This design was run with modified .lib files in place of the original ASAP7 PDK's. Gate delays, capacitances and power were changed (see the excerpt below), so these are not the results of the original ASAP7. The PDK's .lef, .gds and wire RC files are unchanged.

### src/rtl/decoder_scan_if.sv
// Bus bundle for decoder_scan: control/select inputs and the registered decode outputs.
// The master drives en/mode/sel_in/scan_max; the decoder (slave) returns dec_out/cur_sel/step.
interface decoder_scan_if #(
  parameter int SEL_W = 2
);
  localparam int N = 1 << SEL_W;

  logic             en;
  logic             mode;
  logic [SEL_W-1:0] sel_in;
  logic [SEL_W-1:0] scan_max;
  logic [N-1:0]     dec_out;
  logic [SEL_W-1:0] cur_sel;
  logic             step;

  modport master (
    output en, mode, sel_in, scan_max,
    input  dec_out, cur_sel, step
  );

  modport slave (
    input  en, mode, sel_in, scan_max,
    output dec_out, cur_sel, step
  );
endinterface

### src/rtl/decoder_scan.sv
// Registered N-to-2^N one-hot/one-cold decoder with enable and an auto-scan mode
// that steps the selected line every SCAN_DIV clocks up to scan_max, then wraps.
//
// state     | meaning
// ----------+-----------------------------------------------------------
// ST_DIRECT | last enabled cycle was direct mode (mode_q=0); next scan
//           | request is a scan entry that loads sel_in
// ST_SCAN   | scan running; prescaler advances, index steps at terminal
module decoder_scan #(
  parameter int SEL_W      = 2,
  parameter int ACTIVE_LOW = 0,
  parameter int SCAN_DIV   = 4
) (
  input  logic           clk,
  input  logic           rst_n,
  decoder_scan_if.slave  bus
);
  localparam int N  = 1 << SEL_W;
  localparam int PW = (SCAN_DIV > 1) ? $clog2(SCAN_DIV) : 1;
  localparam logic [PW-1:0] PRESC_TC = PW'(SCAN_DIV - 1);
  localparam logic [N-1:0]  DEC_IDLE = (ACTIVE_LOW != 0) ? '1 : '0;

  typedef enum logic {
    ST_DIRECT = 1'b0,
    ST_SCAN   = 1'b1
  } state_t;

  state_t           state, state_nxt;
  logic [SEL_W-1:0] sel_q, sel_nxt;
  logic [PW-1:0]    presc_q, presc_nxt;
  logic             step_q, step_nxt;
  logic [N-1:0]     dec_q, dec_nxt;
  logic [N-1:0]     dec_hot;

  // state register (this is mode_q)
  always_ff @(posedge clk or negedge rst_n) begin
    if (!rst_n) begin
      state <= ST_DIRECT;
    end else begin
      state <= state_nxt;
    end
  end

  // mode is only tracked while enabled, so a change made while disabled
  // is seen as an entry/exit once en returns
  always_comb begin
    state_nxt = state;
    if (bus.en) begin
      state_nxt = bus.mode ? ST_SCAN : ST_DIRECT;
    end
  end

  always_comb begin
    sel_nxt   = sel_q;
    presc_nxt = presc_q;
    step_nxt  = 1'b0;
    if (bus.en) begin
      if (!bus.mode) begin
        sel_nxt   = bus.sel_in;
        presc_nxt = '0;
      end else begin
        case (state)
          ST_DIRECT: begin
            sel_nxt   = bus.sel_in;
            presc_nxt = '0;
          end
          ST_SCAN: begin
            if (presc_q == PRESC_TC) begin
              presc_nxt = '0;
              step_nxt  = 1'b1;
              // covers scan_max lowered below the current index as well as the top-end wrap
              sel_nxt   = (sel_q >= bus.scan_max) ? '0 : sel_q + SEL_W'(1);
            end else begin
              presc_nxt = presc_q + PW'(1);
            end
          end
          default: begin
            sel_nxt   = bus.sel_in;
            presc_nxt = '0;
          end
        endcase
      end
    end
  end

  // decode the index being loaded so dec_out always matches cur_sel
  for (genvar i = 0; i < N; i++) begin : g_dec
    assign dec_hot[i] = (sel_nxt == SEL_W'(i));
  end

  always_comb begin
    dec_nxt = DEC_IDLE;
    if (bus.en) begin
      dec_nxt = (ACTIVE_LOW != 0) ? ~dec_hot : dec_hot;
    end
  end

  always_ff @(posedge clk or negedge rst_n) begin
    if (!rst_n) begin
      sel_q   <= '0;
      presc_q <= '0;
      step_q  <= 1'b0;
      dec_q   <= DEC_IDLE;
    end else begin
      sel_q   <= sel_nxt;
      presc_q <= presc_nxt;
      step_q  <= step_nxt;
      dec_q   <= dec_nxt;
    end
  end

  assign bus.dec_out = dec_q;
  assign bus.cur_sel = sel_q;
  assign bus.step    = step_q;
endmodule

### src/flat_wrapper.sv
// flat-port wrapper written by rule: the top's interface ports become plain ports
module decoder_scan_flat 
#(
  parameter int SEL_W      = 2,
  parameter int ACTIVE_LOW = 0,
  parameter int SCAN_DIV   = 4
)
  (clk, rst_n, bus_en, bus_mode, bus_sel_in, bus_scan_max, bus_dec_out, bus_cur_sel, bus_step);
  decoder_scan_if #(.SEL_W(SEL_W)) bus_i ();
  input  logic clk;
  input  logic rst_n;
  input wire logic [$bits(bus_i.en)-1:0] bus_en;
  input wire logic [$bits(bus_i.mode)-1:0] bus_mode;
  input wire logic [$bits(bus_i.sel_in)-1:0] bus_sel_in;
  input wire logic [$bits(bus_i.scan_max)-1:0] bus_scan_max;
  output wire logic [$bits(bus_i.dec_out)-1:0] bus_dec_out;
  output wire logic [$bits(bus_i.cur_sel)-1:0] bus_cur_sel;
  output wire logic [$bits(bus_i.step)-1:0] bus_step;
  assign bus_i.en = bus_en;
  assign bus_i.mode = bus_mode;
  assign bus_i.sel_in = bus_sel_in;
  assign bus_i.scan_max = bus_scan_max;
  assign bus_dec_out = bus_i.dec_out;
  assign bus_cur_sel = bus_i.cur_sel;
  assign bus_step = bus_i.step;
  decoder_scan #(.SEL_W(SEL_W), .ACTIVE_LOW(ACTIVE_LOW), .SCAN_DIV(SCAN_DIV)) u_core (.clk(clk), .rst_n(rst_n), .bus(bus_i));
endmodule
### config.mk
export PLATFORM = asap7
export DESIGN_NAME = decoder_scan_flat
export DESIGN_NICKNAME = d
export VERILOG_FILES = /design/src/rtl/decoder_scan_if.sv /design/src/rtl/decoder_scan.sv /design/src/flat_wrapper.sv
export SDC_FILE = /design/constraint.sdc
export NUM_CORES = 1
export LEC_CHECK = 0
export BUFFER_PORTS_ARGS = -buffer_cell BUFx2_ASAP7_75t_R
export CORE_MARGIN = 1
export CORE_UTILIZATION = 50
export CORNER = TC
export CTS_CLUSTER_DIAMETER = 50
export DETAILED_ROUTE_END_ITERATION = 7
export PLACE_DENSITY = 0.75
export SYNTH_ARGS = -nofsm -noshare
export SYNTH_HDL_FRONTEND = slang
export SYNTH_SLANG_ARGS = --single-unit
export TC_NLDM_LIB_FILES = /design/modified/asap7sc7p5t_AO_RVT_TT_nldm_211120.lib /design/modified/asap7sc7p5t_INVBUF_RVT_TT_nldm_220122.lib /design/modified/asap7sc7p5t_OA_RVT_TT_nldm_211120.lib /design/modified/asap7sc7p5t_SIMPLE_RVT_TT_nldm_211120.lib /design/modified/asap7sc7p5t_SEQ_RVT_TT_nldm_220123.lib
### constraint.sdc
# times in ps, capacitances in fF
create_clock -name clk -period 480 [get_ports clk]
set_clock_uncertainty 15 [all_clocks]
set_input_delay 24 -clock clk [delete_from_list [all_inputs] [get_ports clk]]
set_output_delay 24 -clock clk [all_outputs]
set_load 2 [all_outputs]
### asap7_excerpts/config.mk
# Some lines of asap7/config.mk
# The design's config.mk overrides what is set with ?=.
export DONT_USE_CELLS          = *x1p*_ASAP7* *xp*_ASAP7*
export DONT_USE_CELLS          += SDF* ICG*
export MIN_ROUTING_LAYER       ?= M2
export MIN_CLK_ROUTING_LAYER   ?= M4
export MAX_ROUTING_LAYER       ?= M7
### asap7_excerpts/tech.lef
# Some lines of asap7/lef/asap7_tech_1x_201209.lef
LAYER M2
  TYPE ROUTING ;
  DIRECTION HORIZONTAL ;
  WIDTH 0.018 ;
  PITCH 0.045 0.036 ;
END M2
LAYER M3
  TYPE ROUTING ;
  DIRECTION VERTICAL ;
  PITCH 0.036 ;
  WIDTH 0.018 ;
END M3
LAYER M4
  TYPE ROUTING ;
  DIRECTION HORIZONTAL ;
  PITCH 0.048 ;
  WIDTH 0.024 ;
END M4
LAYER M5
  TYPE ROUTING ;
  DIRECTION VERTICAL ;
  PITCH 0.048 ;
  WIDTH 0.024 ;
END M5
LAYER M6
  TYPE ROUTING ;
  DIRECTION HORIZONTAL ;
  PITCH 0.064 ;
  WIDTH 0.032 ;
END M6
LAYER M7
  TYPE ROUTING ;
  DIRECTION VERTICAL ;
  PITCH 0.064 ;
  WIDTH 0.032 ;
  TYPE ROUTING ;
  DIRECTION VERTICAL ;
END M7
# Some lines of asap7/lef/asap7sc7p5t_28_R_1x_220121a.lef
SITE asap7sc7p5t
  CLASS CORE ;
  SIZE 0.054 BY 0.270 ;
END asap7sc7p5t
### asap7_excerpts/setRC.tcl
# Some lines of asap7/setRC.tcl
# kohm/um and fF/um, for estimates until the routed wires are extracted.
set_layer_rc -layer M2 -resistance 4.62311E-02 -capacitance 1.84542E-01
set_layer_rc -layer M3 -resistance 3.63251E-02 -capacitance 1.53955E-01
set_layer_rc -layer M4 -resistance 2.03083E-02 -capacitance 1.89434E-01
set_layer_rc -layer M5 -resistance 1.93005E-02 -capacitance 1.71593E-01
set_layer_rc -layer M6 -resistance 1.18619E-02 -capacitance 1.76146E-01
set_layer_rc -layer M7 -resistance 1.25311E-02 -capacitance 1.47030E-01
set_wire_rc -signal -resistance 3.23151E-02 -capacitance 1.73323E-01
set_wire_rc -clock -resistance 5.13971E-02 -capacitance 1.44549E-01
### asap7_excerpts/modified/cells.lib
/* Modified .lib (not the original ASAP7 values) */
/* An excerpt, not the whole library; the values are the modified ones that the flow read. It holds,
   for a selection of cell families, the type with the most instances after synthesis of the first
   run. Some cells of the worst setup path after layout of the first run are included. Delay tables
   are given for some arcs of that path, cut to the rows and columns near its slews and loads.
   Further tables are examples, with their first few index points only. All files have the units and
   conditions of the first. Other cells, attributes and tables are omitted. */
/* /design/modified/asap7sc7p5t_AO_RVT_TT_nldm_211120.lib (modified) */
library (asap7sc7p5t_AO_RVT_TT_nldm_211120) {
  delay_model : table_lookup;
  capacitive_load_unit (1,ff);
  leakage_power_unit : "1pW";
  time_unit : "1ps";
  voltage_unit : "1V";
  input_threshold_pct_fall : 50;
  input_threshold_pct_rise : 50;
  nom_voltage : 0.7;
  output_threshold_pct_fall : 50;
  output_threshold_pct_rise : 50;
  slew_lower_threshold_pct_fall : 10;
  slew_lower_threshold_pct_rise : 10;
  slew_upper_threshold_pct_fall : 90;
  slew_upper_threshold_pct_rise : 90;
  lu_table_template (delay_template_7x7_x1) {
    variable_1 : input_net_transition;
    variable_2 : total_output_net_capacitance;
  }
  cell (AO21x1_ASAP7_75t_R) {
    area : 0.08748;
    leakage_power () {
      value : 99.4931;
    }
    pin (Y) {
      direction : output;
      function : "(A1 * A2) + (B)";
      max_capacitance : 46.08;
      timing () {
        related_pin : "A1";
        timing_sense : positive_unate;
        timing_type : combinational;
        cell_rise (delay_template_7x7_x1) {
          index_1 ("5, 10, 20");
          index_2 ("0.72, 1.44, 2.88");
          values ( \
            "19.3528, 23.1512, 30.0534", \
            "20.6387, 24.4353, 31.3312", \
            "23.0008, 26.8014, 33.7113" \
          );
        }
      }
    }
    pin (A1) {
      direction : input;
      capacitance : 0.505983;
    }
    pin (A2) {
      direction : input;
      capacitance : 0.518718;
    }
    pin (B) {
      direction : input;
      capacitance : 0.519371;
    }
  }
}
/* /design/modified/asap7sc7p5t_INVBUF_RVT_TT_nldm_220122.lib (modified) */
library (asap7sc7p5t_INVBUF_RVT_TT_nldm_211120) {
  lu_table_template (delay_template_7x7_x1) {
    variable_1 : input_net_transition;
    variable_2 : total_output_net_capacitance;
  }
  power_lut_template (power_template_7x7_x1) {
    variable_1 : input_transition_time;
    variable_2 : total_output_net_capacitance;
  }
  cell (BUFx6f_ASAP7_75t_R) {
    area : 0.1458;
    leakage_power () {
      value : 290.583;
    }
    pin (Y) {
      direction : output;
      function : "A";
      max_capacitance : 184.32;
      timing () {
        related_pin : "A";
        timing_sense : positive_unate;
        timing_type : combinational;
        cell_rise (delay_template_7x7_x1) {
          index_1 ("5, 10, 20");
          index_2 ("2.88, 5.76");
          values ( \
            "16.3047, 18.9925", \
            "18.2261, 20.9084", \
            "21.8953, 24.5667" \
          );
        }
      }
    }
    pin (A) {
      direction : input;
      capacitance : 1.17881;
    }
  }
  cell (INVx1_ASAP7_75t_R) {
    area : 0.04374;
    leakage_power () {
      value : 75.2034;
    }
    pin (Y) {
      direction : output;
      function : "!A";
      max_capacitance : 46.08;
      timing () {
        related_pin : "A";
        timing_sense : negative_unate;
        timing_type : combinational;
        cell_rise (delay_template_7x7_x1) {
          index_1 ("5, 10");
          index_2 ("0.72, 1.44");
          values ( \
            "7.80508, 11.1206", \
            "9.83028, 13.126" \
          );
        }
      }
      internal_power () {
        related_pin : "A";
        rise_power (power_template_7x7_x1) {
          index_1 ("5, 10");
          index_2 ("0.72, 1.44, 2.88");
          values ( \
            "0.127655, 0.130995, 0.133251", \
            "0.122049, 0.1252, 0.126165" \
          );
        }
      }
    }
    pin (A) {
      direction : input;
      capacitance : 0.607529;
    }
  }
}
/* /design/modified/asap7sc7p5t_OA_RVT_TT_nldm_211120.lib (modified) */
library (asap7sc7p5t_OA_RVT_TT_nldm_211120) {
  lu_table_template (delay_template_7x7_x1) {
    variable_1 : input_net_transition;
    variable_2 : total_output_net_capacitance;
  }
  power_lut_template (power_template_7x7_x1) {
    variable_1 : input_transition_time;
    variable_2 : total_output_net_capacitance;
  }
  cell (OA21x2_ASAP7_75t_R) {
    area : 0.10206;
    leakage_power () {
      value : 183.157;
    }
    pin (Y) {
      direction : output;
      function : "(A1 * B) + (A2 * B)";
      max_capacitance : 92.16;
      timing () {
        related_pin : "A1";
        timing_sense : positive_unate;
        timing_type : combinational;
        cell_rise (delay_template_7x7_x1) {
          index_1 ("20, 40");
          index_2 ("1.44, 2.88");
          values ( \
            "45.7595, 52.166", \
            "55.6146, 62.1597" \
          );
        }
      }
      internal_power () {
        related_pin : "B";
        when : "(!A1 * A2)";
        rise_power (power_template_7x7_x1) {
          index_1 ("5, 10");
          index_2 ("1.44, 2.88");
          values ( \
            "0.33125, 0.347257", \
            "0.324188, 0.339713" \
          );
        }
      }
    }
    pin (A1) {
      direction : input;
      capacitance : 0.449294;
    }
    pin (A2) {
      direction : input;
      capacitance : 0.473762;
    }
    pin (B) {
      direction : input;
      capacitance : 0.46385;
    }
  }
  cell (OA31x2_ASAP7_75t_R) {
    area : 0.2187;
    pin (Y) {
      direction : output;
      function : "(A1 * B1) + (A2 * B1) + (A3 * B1)";
      max_capacitance : 92.16;
      timing () {
        related_pin : "A1";
        timing_sense : positive_unate;
        timing_type : combinational;
        cell_rise (delay_template_7x7_x1) {
          index_1 ("10, 20");
          index_2 ("1.44, 2.88");
          values ( \
            "51.5835, 58.6755", \
            "57.0138, 64.1138" \
          );
        }
      }
    }
    pin (A1) {
      direction : input;
      capacitance : 0.714222;
    }
    pin (A2) {
      direction : input;
      capacitance : 0.717917;
    }
    pin (A3) {
      direction : input;
      capacitance : 0.861548;
    }
    pin (B1) {
      direction : input;
      capacitance : 0.406458;
    }
  }
}
/* /design/modified/asap7sc7p5t_SIMPLE_RVT_TT_nldm_211120.lib (modified) */
library (asap7sc7p5t_SIMPLE_RVT_TT_nldm_211120) {
  lu_table_template (delay_template_7x7_x1) {
    variable_1 : input_net_transition;
    variable_2 : total_output_net_capacitance;
  }
  cell (AND2x4_ASAP7_75t_R) {
    area : 0.1458;
    pin (Y) {
      direction : output;
      function : "(A * B)";
      max_capacitance : 184.32;
      timing () {
        related_pin : "B";
        timing_sense : positive_unate;
        timing_type : combinational;
        cell_rise (delay_template_7x7_x1) {
          index_1 ("20, 40");
          index_2 ("2.88, 5.76");
          values ( \
            "28.0525, 32.3378", \
            "33.9271, 38.3197" \
          );
        }
      }
    }
    pin (A) {
      direction : input;
      capacitance : 0.981907;
    }
    pin (B) {
      direction : input;
      capacitance : 0.94696;
    }
  }
  cell (AND3x1_ASAP7_75t_R) {
    area : 0.08748;
    leakage_power () {
      value : 77.5852;
    }
    pin (Y) {
      direction : output;
      function : "(A * B * C)";
      max_capacitance : 46.08;
    }
    pin (A) {
      direction : input;
      capacitance : 0.566165;
    }
    pin (B) {
      direction : input;
      capacitance : 0.530894;
    }
    pin (C) {
      direction : input;
      capacitance : 0.530198;
    }
  }
  cell (NAND2x1_ASAP7_75t_R) {
    area : 0.08748;
    leakage_power () {
      value : 94.8849;
    }
    pin (Y) {
      direction : output;
      function : "(!A) + (!B)";
      max_capacitance : 46.08;
      timing () {
        related_pin : "A";
        timing_sense : negative_unate;
        timing_type : combinational;
        cell_rise (delay_template_7x7_x1) {
          index_1 ("5, 10, 20");
          index_2 ("0.72, 1.44");
          values ( \
            "10.4809, 13.4747", \
            "12.2134, 15.3055", \
            "15.9082, 18.942" \
          );
        }
      }
    }
    pin (A) {
      direction : input;
      capacitance : 0.881263;
    }
    pin (B) {
      direction : input;
      capacitance : 0.881395;
    }
  }
  cell (NOR2x1_ASAP7_75t_R) {
    area : 0.08748;
    leakage_power () {
      value : 119.812;
    }
    pin (Y) {
      direction : output;
      function : "(!A * !B)";
      max_capacitance : 46.08;
      timing () {
        related_pin : "A";
        timing_sense : negative_unate;
        timing_type : combinational;
        cell_rise (delay_template_7x7_x1) {
          index_1 ("5, 10, 20");
          index_2 ("0.72, 1.44");
          values ( \
            "17.3778, 22.6311", \
            "20.1931, 25.4879", \
            "24.6631, 30.5548" \
          );
        }
      }
    }
    pin (A) {
      direction : input;
      capacitance : 1.09148;
    }
    pin (B) {
      direction : input;
      capacitance : 1.10873;
    }
  }
  cell (OR2x2_ASAP7_75t_R) {
    area : 0.08748;
    pin (Y) {
      direction : output;
      function : "(A) + (B)";
      max_capacitance : 92.16;
      timing () {
        related_pin : "A";
        timing_sense : positive_unate;
        timing_type : combinational;
        cell_rise (delay_template_7x7_x1) {
          index_1 ("80, 160");
          index_2 ("1.44, 2.88, 5.76");
          values ( \
            "71.5425, 78.1898, 89.7736", \
            "92.7265, 99.929, 111.881" \
          );
        }
      }
    }
    pin (A) {
      direction : input;
      capacitance : 0.587792;
    }
    pin (B) {
      direction : input;
      capacitance : 0.604086;
    }
  }
  cell (OR3x1_ASAP7_75t_R) {
    area : 0.08748;
    leakage_power () {
      value : 140.277;
    }
    pin (Y) {
      direction : output;
      function : "(A) + (B) + (C)";
      max_capacitance : 46.08;
    }
    pin (A) {
      direction : input;
      capacitance : 0.68615;
    }
    pin (B) {
      direction : input;
      capacitance : 0.641552;
    }
    pin (C) {
      direction : input;
      capacitance : 0.641884;
    }
  }
  cell (TIEHIx1_ASAP7_75t_R) {
    area : 0.04374;
    leakage_power () {
      value : 0.666393;
    }
    pin (H) {
      direction : output;
      function : "1";
    }
  }
}
/* /design/modified/asap7sc7p5t_SEQ_RVT_TT_nldm_220123.lib (modified) */
library (asap7sc7p5t_SEQ_RVT_TT_nldm_220123) {
  lu_table_template (delay_template_7x7) {
    variable_1 : input_net_transition;
    variable_2 : total_output_net_capacitance;
  }
  power_lut_template (passive_power_template_7x1) {
    variable_1 : input_transition_time;
  }
  cell (DFFASRHQNx1_ASAP7_75t_R) {
    area : 0.37908;
    leakage_power () {
      value : 294.326;
    }
    pin (QN) {
      direction : output;
      function : "IQN";
      max_capacitance : 46.08;
      timing () {
        related_pin : "CLK";
        timing_sense : non_unate;
        timing_type : rising_edge;
        cell_rise (delay_template_7x7) {
          index_1 ("20, 40, 80");
          index_2 ("1.44, 2.88, 5.76");
          values ( \
            "110.823, 126.169, 151.555", \
            "120.837, 136.202, 161.595", \
            "135.061, 150.427, 175.82" \
          );
        }
      }
    }
    pin (CLK) {
      direction : input;
      capacitance : 0.583253;
      internal_power () {
        when : "(!D * !RESETN * !SETN * !QN)";
        rise_power (passive_power_template_7x1) {
          index_1 ("5, 10, 20");
          values ( \
            "0.38717, 0.382957, 0.375881" \
          );
        }
      }
    }
    pin (D) {
      direction : input;
      capacitance : 0.707716;
    }
    pin (RESETN) {
      direction : input;
      capacitance : 0.932135;
    }
    pin (SETN) {
      direction : input;
      capacitance : 1.36011;
    }
    ff (IQN,IQNN) {
      clear : "!SETN";
      clocked_on : "CLK";
      next_state : "!D";
      preset : "!RESETN";
    }
  }
}
The following results are with the modified .lib, not the original.
Cells and area after synthesis of the first run, for the excerpt's cell types.
Instances and area: DFFASRHQNx1 (number 10, area of all instances 3.791 um^2); INVx1 (number 10, area of all instances 0.437 um^2); OA21x2 (number 4, area of all instances 0.408 um^2); AO21x1 (number 4, area of all instances 0.350 um^2); AND3x1 (number 3, area of all instances 0.262 um^2); OR3x1 (number 3, area of all instances 0.262 um^2); BUFx6f (number 2, area of all instances 0.292 um^2); NAND2x1 (number 2, area of all instances 0.175 um^2); NOR2x1 (number 2, area of all instances 0.175 um^2); OA31x2 (number 1, area of all instances 0.219 um^2); AND2x4 (number 1, area of all instances 0.146 um^2); OR2x2 (number 1, area of all instances 0.087 um^2); TIEHIx1 (number 1, area of all instances 0.044 um^2); other types (13) (number 17, area of all instances 2.041 um^2); total (number 61, area of all instances 8.690 um^2).

Cell delays on the worst setup path of the routed design of the first run. Extracted parasitics: loads include the wires, and delays are computed at the effective capacitance, not at the whole load.

Path type: reg2reg. Clock arrival at the launching flip-flop: 45.3 ps.

Arcs: DFFASRHQNx1 (timing arc CLK to QN, edges rise to rise, input wire delay 0.0 ps, slew at the input 25.8 ps, fanout 7, load 5.59 fF, cell delay 152.7 ps); OR2x2 (timing arc A to Y, edges rise to rise, input wire delay 0.5 ps, slew at the input 113.9 ps, fanout 2, load 1.71 fF, cell delay 81.8 ps); AND2x4 (timing arc B to Y, edges rise to rise, input wire delay 0.2 ps, slew at the input 28.4 ps, fanout 2, load 2.37 fF, cell delay 29.7 ps); OA31x2 (timing arc A1 to Y, edges rise to rise, input wire delay 0.1 ps, slew at the input 13.4 ps, fanout 3, load 1.82 fF, cell delay 55.2 ps); OA21x2 (timing arc A1 to Y, edges rise to rise, input wire delay 0.2 ps, slew at the input 26.9 ps, fanout 1, load 0.78 fF, cell delay 46.2 ps).

Arrival time: 411.9 ps. Data required time: 480.8 ps. Path slack: 68.9 ps.

The following results are with the modified .lib, not the original.
==> flow_summary.json, run 1 <==
{
  "critical_path_class": "reg -> reg",
  "routed-wl-m4_um": 16,
  "yosysUniqueCellTypes": 26,
  "path_clk_slew_ps": 26,
  "wl_m3_um": 68,
  "ys_warn_count": 1,
  "cts_num_sinks": 10,
  "synth_top_area_share": 0.436,
  "wl_um": 139,
  "fp-row-count": 15,
  "synth_ff_type": "DFFASRHQNx1",
  "power.density_nw_per_um2": 5750,
  "dp_hpwl_um": 113,
  "finalCritPeriodShare": 0.857,
  "min-delay-path-class": "in -> async",
  "status": "finished clean",
  "antenna_violating_nets_post_route": 0,
  "peakVddDrop_mv": 1.67,
  "clk_latency_ps": 45,
  "rsz0062_at_grt": "false",
  "diodes": 0,
  "relSlewSlack": 0.586,
  "wl_per_cell_um": 1.16,
  "fin_crit_ps": 411,
  "critPathSlowestCell": "DFFASRHQNx1",
  "path_cells": "OR2x2, AND2x4, OA31x2, OA21x2",
  "port_buffers": 14,
  "stdcell_area_sq_um": 11.2,
  "cp.required_ps": 481,
  "cts-root-buf": "BUFx2",
  "p_leak_nw": 6.80,
  "end_kind": "register",
  "ys_seq_area_frac": 0.436,
  "worst_slew_pin_slew_ps": 133,
  "grt_pass1_vias": 626,
  "synth.top_cells.by_count": "10 x DFFASRHQNx1, 10 x INVx1, 4 x AO21x1, 4 x OA21x2",
  "synth_area_sq_um": 8.69,
  "h-tree-depth": 1,
  "start_kind": "register",
  "grt-ovfl-total": 0,
  "die_w_um": 6.17,
  "synthArstFlopShare": 1.00,
  "syn_avg_cell_area_sq_um": 0.142,
  "syn_inst": 61,
  "ctsResizeCount": 0,
  "fp.dieH_um": 6.17,
  "grt_usage": 0.0530,
  "final_nets": 99,
  "synthToLayoutAreaGrowth_pct": 29.2,
  "clock.fmax_ghz": 2.43,
  "m2_length_um": 48,
  "vias": 639,
  "slew_viol_final": 0,
  "max_stage_delay_ps": 153,
  "synth_top_cell_by_area": "DFFASRHQNx1",
  "cp_top_family": "flip-flops",
  "cts_made_buffers": 3,
  "crit_fanout": 7,
  "die-area_sq_um": 38.0,
  "core_sq_um": 16.6,
  "drv_cap": 0,
  "num_io_pins": 15,
  "place_area_sq_um": 10.5,
  "dr.pass1.iters": 1,
  "via_per_inst": 5.33,
  "grt_pass1_wl_um": 241,
  "hold_viol": 0,
  "synth-seq-cells": 10,
  "setup_viol": 0,
  "drive_above_1_share": 0.444,
  "drtIter0Drc": 0,
  "grt_max_degree": 11,
  "start_util": 0.523,
  "cts_tree": "built",
  "cp_num_buf_inv": 0,
  "final.setup.tns_ps": 0,
  "gp_congestion": 0.483,
  "cts_setup_buffers": 0,
  "route.detailed.drc": 0,
  "clk_path_buf_depth": 2,
  "synth_top_cells_by_area": "DFFASRHQNx1 44%, INVx1 5.0%, OA21x2 4.7%, AO21x1 4.0%, BUFx6f 3.4%",
  "worstPathArrival_ps": 412
}
==> logic make-up after synthesis <==
family / Yosys count / synth area share
and+or+nand+nor: 18 / 0.205
AOI/OAI and AO/OA: 17 / 0.243
buffers and inverters: 15 / 0.111
DFF: 10 / 0.436
other: 1 / 0.00503
==> cell type report <==
cell class | instances | area [sq um]
Timing Repair Buffer | 20 | 1.46
Clock inverter | 1 | 0.0583
Tap cell | 30 | 0.875
Inverter | 11 | 0.496
Clock buffer | 3 | 0.219
Multi-Input combinational cell | 35 | 3.89
Tie cell | 10 | 0.437
Sequential cell | 10 | 3.79
Fill cell | 86 | 5.39
==> placed cells by master, fill, tap and decap left out, types with 2 or more instances in the layout <==
cell	instances
AND3x1	3
AND4x2	2
TIEHIx1	10
NAND2x1	2
AND2x2	2
OA211x2	2
INVx1	10
DFFASRHQNx1	10
OR3x1	3
OA21x2	4
INVx2	2
BUFx2	23
AO21x1	4
NOR2x1	2
==> power breakdown <==
part	total (mW)	internal [mW]	switching [mW]
logic	0.0174	0.00988	0.00751
clock network	0.0175	0.00766	0.00981
registers	0.0296	0.0274	0.00223
==> worst register-to-register path, stage delays in order, from the launching register on <==
cell and delay (ps):
DFFASRHQNx1 153, OR2x2 82, AND2x4 30, OA31x2 55, OA21x2 46
==> registers in the layout, summed over array words and instances (netlist names) <==
signal,cells
u_core.bus.dec_out,4
u_core.bus.cur_sel,2
u_core.state,1
u_core.presc_q,2
u_core.bus.step,1
==> stage by stage <==
stage	util	power, mW	hold WS [ps]	std cells	setup WS, ps
floorplan	-	0.0443	-29.1	70	84.1
global placement	0.632	0.0467	-4.22	110	73.6
detailed placement	0.632	0.0469	-4.16	110	69.4
CTS	0.675	0.0648	4.55	120	70.1
global route	0.675	0.0667	5.57	120	62.4
finish	0.675	0.0645	4.79	120	68.9
==> repair_timing <==
action,4_1_cts,5_1_grt
endpoints found under the setup margin,0,0
hold endpoints to repair,12,0
hold buffers,6,0
==> path summary, 6_finish.rpt <==
path | from | to | slack, ps | cells after the start
max | u_core.presc_q[0] | u_core.bus.dec_out[3] | 69 | 4
min | rst_n | u_core.bus.step | 5 | 5
max reg2reg | u_core.presc_q[0] | u_core.bus.dec_out[3] | 69 | 4
min reg2reg | u_core.state | u_core.bus.step | 108 | 2
max in group asynchronous | rst_n | u_core.bus.cur_sel[1] | 415 | 5
min in group clk | bus_en | u_core.state | 5 | 3
==> metal layers <==
layer  vias up  track usage  part of all wire
M1         251            -                 -
M2         339       0.0934              0.35
M3          41        0.109              0.49
M4           8       0.0316              0.12
M5           0       0.0276             0.036
M6           0            0                 0
M7           -            0                 0
Power figures use the tool's default switching activity.
==> run 2: changes to the inputs <==
ABC_CLOCK_PERIOD_IN_PS = 480   (was default)
CORE_MARGIN = 2.5   (was 1)
The following results are with the modified .lib, not the original.
==> run 2 against run 1 <==
  * Cell area down 0.52%
  * Sequential share of layout area up 0.18 points
  * Non-clock buffer count unchanged
  * Global-route usage down 3.0 points
  * Clock-buffer cell count unchanged
  * Via count shrank 7.7%
  * Core utilization rose by 4.4 points
  * Sequential power about the same
  * Flip-flop and latch count is the same
  * Clock power hardly changed
  * Critical path depth did not move
  * Critical endpoint unchanged
==> flow_summary.json, run 2 (same netlist as run 1, synthesis figures left out) <==
{
  "gp_congestion": 0.494,
  "largest_reg_flops": 4,
  "multiInputGateArea_sq_um": 3.89,
  "relSlewSlack": 0.589,
  "drive_above_1_share": 0.444,
  "via_per_inst": 5.00,
  "cts_setup_buffers": 0,
  "clk_path_buf_depth": 2,
  "clk_latency_ps": 46,
  "dp_cells": 108,
  "core_sq_um": 15.5,
  "cp.required_ps": 480,
  "share_comb_of_total_power": 0.270,
  "min-delay-path-class": "in -> reg",
  "worstPathArrival_ps": 414,
  "final_nets": 99,
  "cts_tree": "built",
  "status": "finished clean",
  "num_io_pins": 15,
  "internal_power_mw": 0.0450,
  "start_kind": "register",
  "worst_slew_pin_slew_ps": 131,
  "wl_um": 150,
  "die_w_um": 9.17,
  "synthToLayoutAreaGrowth_pct": 28.5,
  "fp.dieH_um": 9.17,
  "grt_usage": 0.0229,
  "cts_made_buffers": 3,
  "power.density_nw_per_um2": 5770,
  "fillers": 86,
  "grt_pass1_vias": 536,
  "p_leak_nw": 6.80,
  "diodes": 0,
  "setup_viol": 0,
  "port_buffers": 14,
  "grt-ovfl-total": 0,
  "hold_viol": 0,
  "postLayoutCoreUtil": 0.720,
  "switching_power_mw": 0.0195,
  "start_util": 0.560,
  "final.setup.tns_ps": 0,
  "dr.pass1.iters": 2,
  "rsz0062_at_grt": "false",
  "swShare": 0.302,
  "total_power_mw": 0.0644,
  "path_clk_slew_ps": 26,
  "peakVddDrop_mv": 1.48,
  "cts_num_sinks": 10,
  "crit_fanout": 7,
  "slew_viol_final": 0,
  "final_common_cell": "BUFx2",
  "fp-row-count": 14,
  "die-area_sq_um": 84.1,
  "finalCritPeriodShare": 0.861,
  "end_kind": "register",
  "cts-root-buf": "BUFx2",
  "drtIter0Drc": 7,
  "p_clk_frac": 0.270,
  "route.detailed.drc": 0,
  "grt_max_degree": 11,
  "final_cells": 118,
  "area.sequential_sq_um": 3.79,
  "seqPwrFrac": 0.460,
  "wl_per_cell_um": 1.27,
  "grt_pass1_wl_um": 242,
  "vias": 590,
  "drv_cap": 0,
  "h-tree-depth": 1,
  "final_cell_mix": "23 x BUFx2, 10 x INVx1, 10 x DFFASRHQNx1, 10 x TIEHIx1",
  "fin_crit_ps": 413,
  "critical_path_class": "reg -> reg",
  "dp_hpwl_um": 130,
  "antenna_violating_nets_post_route": 0,
  "clock.fmax_ghz": 2.42
}
[run 2: critical path, stage by stage, from the launching register on]
cell and delay (ps):
DFFASRHQNx1 153, OR2x2 82, AND2x4 30, OA31x2 56, OA21x2 47
[run 2: through the flow]
step	hold slack [ps]	setup slack, ps	area (sq um)
4_1_cts	3.49	67.7	11.2
6_report	3.94	66.7	11.2
3_3_place_gp	-4.43	72.9	10.5
5_1_grt	4.22	55.4	11.2
2_1_floorplan	-29.1	84.1	9.08
3_5_place_dp	-4.10	67.2	10.5
[run 2: repair_timing]
action                    in CTS  in global routing
hold buffers                   6                  0
resized for setup              0                  0
hold endpoints to repair      13                  0
[run 2: final timing paths]
check | startpoint | to | slack (ps) | depth (start not counted)
max in group asynchronous | rst_n | u_core.bus.cur_sel[1] | 416 | 5
setup reg to reg | u_core.presc_q[0] | u_core.bus.dec_out[3] | 67 | 4
setup / recovery | u_core.presc_q[0] | u_core.bus.dec_out[3] | 67 | 4
min in group asynchronous | rst_n | u_core.bus.dec_out[1] | 4 | 5
hold / removal | bus_en | u_core.state | 4 | 3
hold reg to reg | u_core.state | u_core.bus.step | 104 | 2
[run 2: layout make-up]
cell class	instances	share of cell area
clock buffers	3	0.0196
inverters	11	0.0444
repair buffers	20	0.131
flip-flops and latches	10	0.339
well taps	28	0.0731
clock inverters	1	0.00522
multi-input cells	35	0.349
tie cells	10	0.0392
[run 2: power by group through the flow]
stage                     Combinational, mW  Sequential [mW]  Clock, mW
final                                0.0174           0.0296     0.0174
after global routing                 0.0183           0.0298     0.0187
after CTS                            0.0175           0.0297     0.0177
after detailed placement             0.0166           0.0305          0
after global placement               0.0165           0.0304          0
after floorplan                      0.0150           0.0292          0
[run 2: routing by layer]
layer  wire length (um)  vias up  part of all wire  track usage
M1                    -      251                 -            -
M2                   55      303              0.37       0.0435
M3                   61       31              0.41       0.0373
M4                   29        5              0.19       0.0255
M5                    4        0             0.027      0.00764
M6                    0        0                 0            0
M7                    0        -                 0            0
==> run 3: changes to the inputs <==
REMOVE_ABC_BUFFERS = 1   (was default)
The following results are with the modified .lib, not the original.
==> run 3 against run 2 <==
  * Core utilization unchanged
  * Flip-flop and latch count did not move
  * Combinational power hardly changed
  * Maximum frequency grew 0.15%
  * Cell area did not move
  * Global-route usage increased by 0.14 points
  * Clock-buffer cell count unchanged
  * Clock power is essentially flat
  * Non-clock buffer count unchanged
  * Sequential share of layout area stayed put
  * Critical path depth unchanged
  * Critical endpoint is now u_core.bus.dec_out[2]
  * Largest cell class unchanged
  * Largest power group unchanged
==> flow_summary.json, run 3 (same netlist as run 1, synthesis figures left out) <==
{
  "start_kind": "register",
  "dp_hpwl_um": 135,
  "cts_made_buffers": 3,
  "total_power_mw": 0.0647,
  "ctsHoldBuffers": 6,
  "ctsResizeCount": 0,
  "setup_viol": 0,
  "final_common_cell": "BUFx2",
  "synthToLayoutAreaGrowth_pct": 28.5,
  "drv_cap": 0,
  "cts_num_sinks": 10,
  "grtUsagem3": 0.0430,
  "fin_crit_ps": 413,
  "h-tree-depth": 1,
  "postLayoutCoreUtil": 0.720,
  "cts-root-buf": "BUFx2",
  "peakVddDrop_mv": 1.38,
  "start_util": 0.560,
  "slew_viol_final": 0,
  "hold_viol": 0,
  "die_w_um": 9.17,
  "grt-ovfl-total": 0,
  "dp_cells": 108,
  "diodes": 0,
  "grt_usage": 0.0243,
  "status": "finished clean",
  "crit_fanout": 7,
  "final_nets": 99,
  "largest_reg_flops": 4,
  "wl_um": 162,
  "wl_per_cell_um": 1.37,
  "fp-row-count": 14,
  "cts_tree": "built",
  "num_io_pins": 15,
  "worst_slew_pin_slew_ps": 139,
  "path_cells": "OR2x2, AND2x4, OA31x2, OA21x2",
  "use_m2": 0.0431,
  "max_stage_delay_ps": 154,
  "grt_max_degree": 11,
  "worstPathArrival_ps": 414,
  "dr.pass1.iters": 2,
  "critical_path_class": "reg -> reg",
  "drtIter0Drc": 14,
  "cp_num_buf_inv": 0,
  "die-area_sq_um": 84.1,
  "critPathSlowestCell": "DFFASRHQNx1",
  "vias": 616,
  "via_per_inst": 5.22,
  "fp.dieH_um": 9.17,
  "relSlewSlack": 0.565,
  "power.density_nw_per_um2": 5800,
  "final_cell_mix": "23 x BUFx2, 10 x INVx1, 10 x DFFASRHQNx1, 10 x TIEHIx1",
  "cp.required_ps": 481,
  "m4_usage": 0.0198,
  "port_buffers": 14,
  "grt_pass1_wl_um": 268,
  "p_leak_nw": 6.80,
  "rsz0062_at_grt": "false",
  "end_kind": "register",
  "grt_pass1_vias": 582,
  "clk_path_buf_depth": 2,
  "clk_latency_ps": 45,
  "path_clk_slew_ps": 26,
  "clock.fmax_ghz": 2.42,
  "finalCritPeriodShare": 0.860,
  "drive_above_1_share": 0.444,
  "antenna_violating_nets_post_route": 0,
  "cp_top_family": "flip-flops",
  "final.setup.tns_ps": 0,
  "gp_congestion": 0.480,
  "cts_setup_buffers": 0,
  "min-delay-path-class": "in -> reg",
  "busiest_layer": "M2",
  "final_cells": 118,
  "route.detailed.drc": 0,
  "core_sq_um": 15.5
}
run 3: cell counts in the layout (fill, tap and decap cells not counted):
Identical to the previous run, type by type.
run 3: cell type report:
cell class / count / area, sq um
Fill cell: 87 / 4.34
Multi-Input combinational cell: 35 / 3.89
Tie cell: 10 / 0.437
Sequential cell: 10 / 3.79
Tap cell: 28 / 0.816
Timing Repair Buffer: 20 / 1.46
Clock buffer: 3 / 0.219
Clock inverter: 1 / 0.0583
Inverter: 11 / 0.496
run 3: report_power, final:
group | switching (mW) | internal (mW) | leakage [nW]
combinational | 0.00761 | 0.00989 | 4.97
clock | 0.00988 | 0.00766 | 0.220
sequential | 0.00228 | 0.0274 | 1.60
run 3: worst paths after layout:
kind	startpoint	endpoint	slack (ps)	cells after the start
worst max-delay path	u_core.presc_q[0]	u_core.bus.dec_out[2]	67	4
worst min-delay path	bus_en	u_core.state	4	3
worst max register to register	u_core.presc_q[0]	u_core.bus.dec_out[2]	67	4
worst min register to register	u_core.state	u_core.bus.step	104	2
max in group asynchronous	rst_n	u_core.bus.dec_out[1]	414	5
min in group asynchronous	rst_n	u_core.presc_q[1]	5	5
run 3: routing by layer:
layer  up-vias  wire length [um]
M4          11                26
M6           0                 0
M7           -                 0
M3          36                70
M5           0                11
M2         318                54
M1         251                 -
run 3: worst min-delay path: stages:
cell    delay (ps)
BUFx2           21
INVx1           21
AO21x1          29
run 3: per-stage QoR:
step / hold slack (ps) / worst slack (ps) / area (sq um)
3_3_place_gp: -4.46 / 72.7 / 10.5
6_report: 4.23 / 67.3 / 11.2
3_5_place_dp: -4.34 / 63.7 / 10.5
5_1_grt: 3.83 / 54.9 / 11.2
4_1_cts: 3.20 / 67.6 / 11.2
2_1_floorplan: -29.1 / 80.4 / 8.62
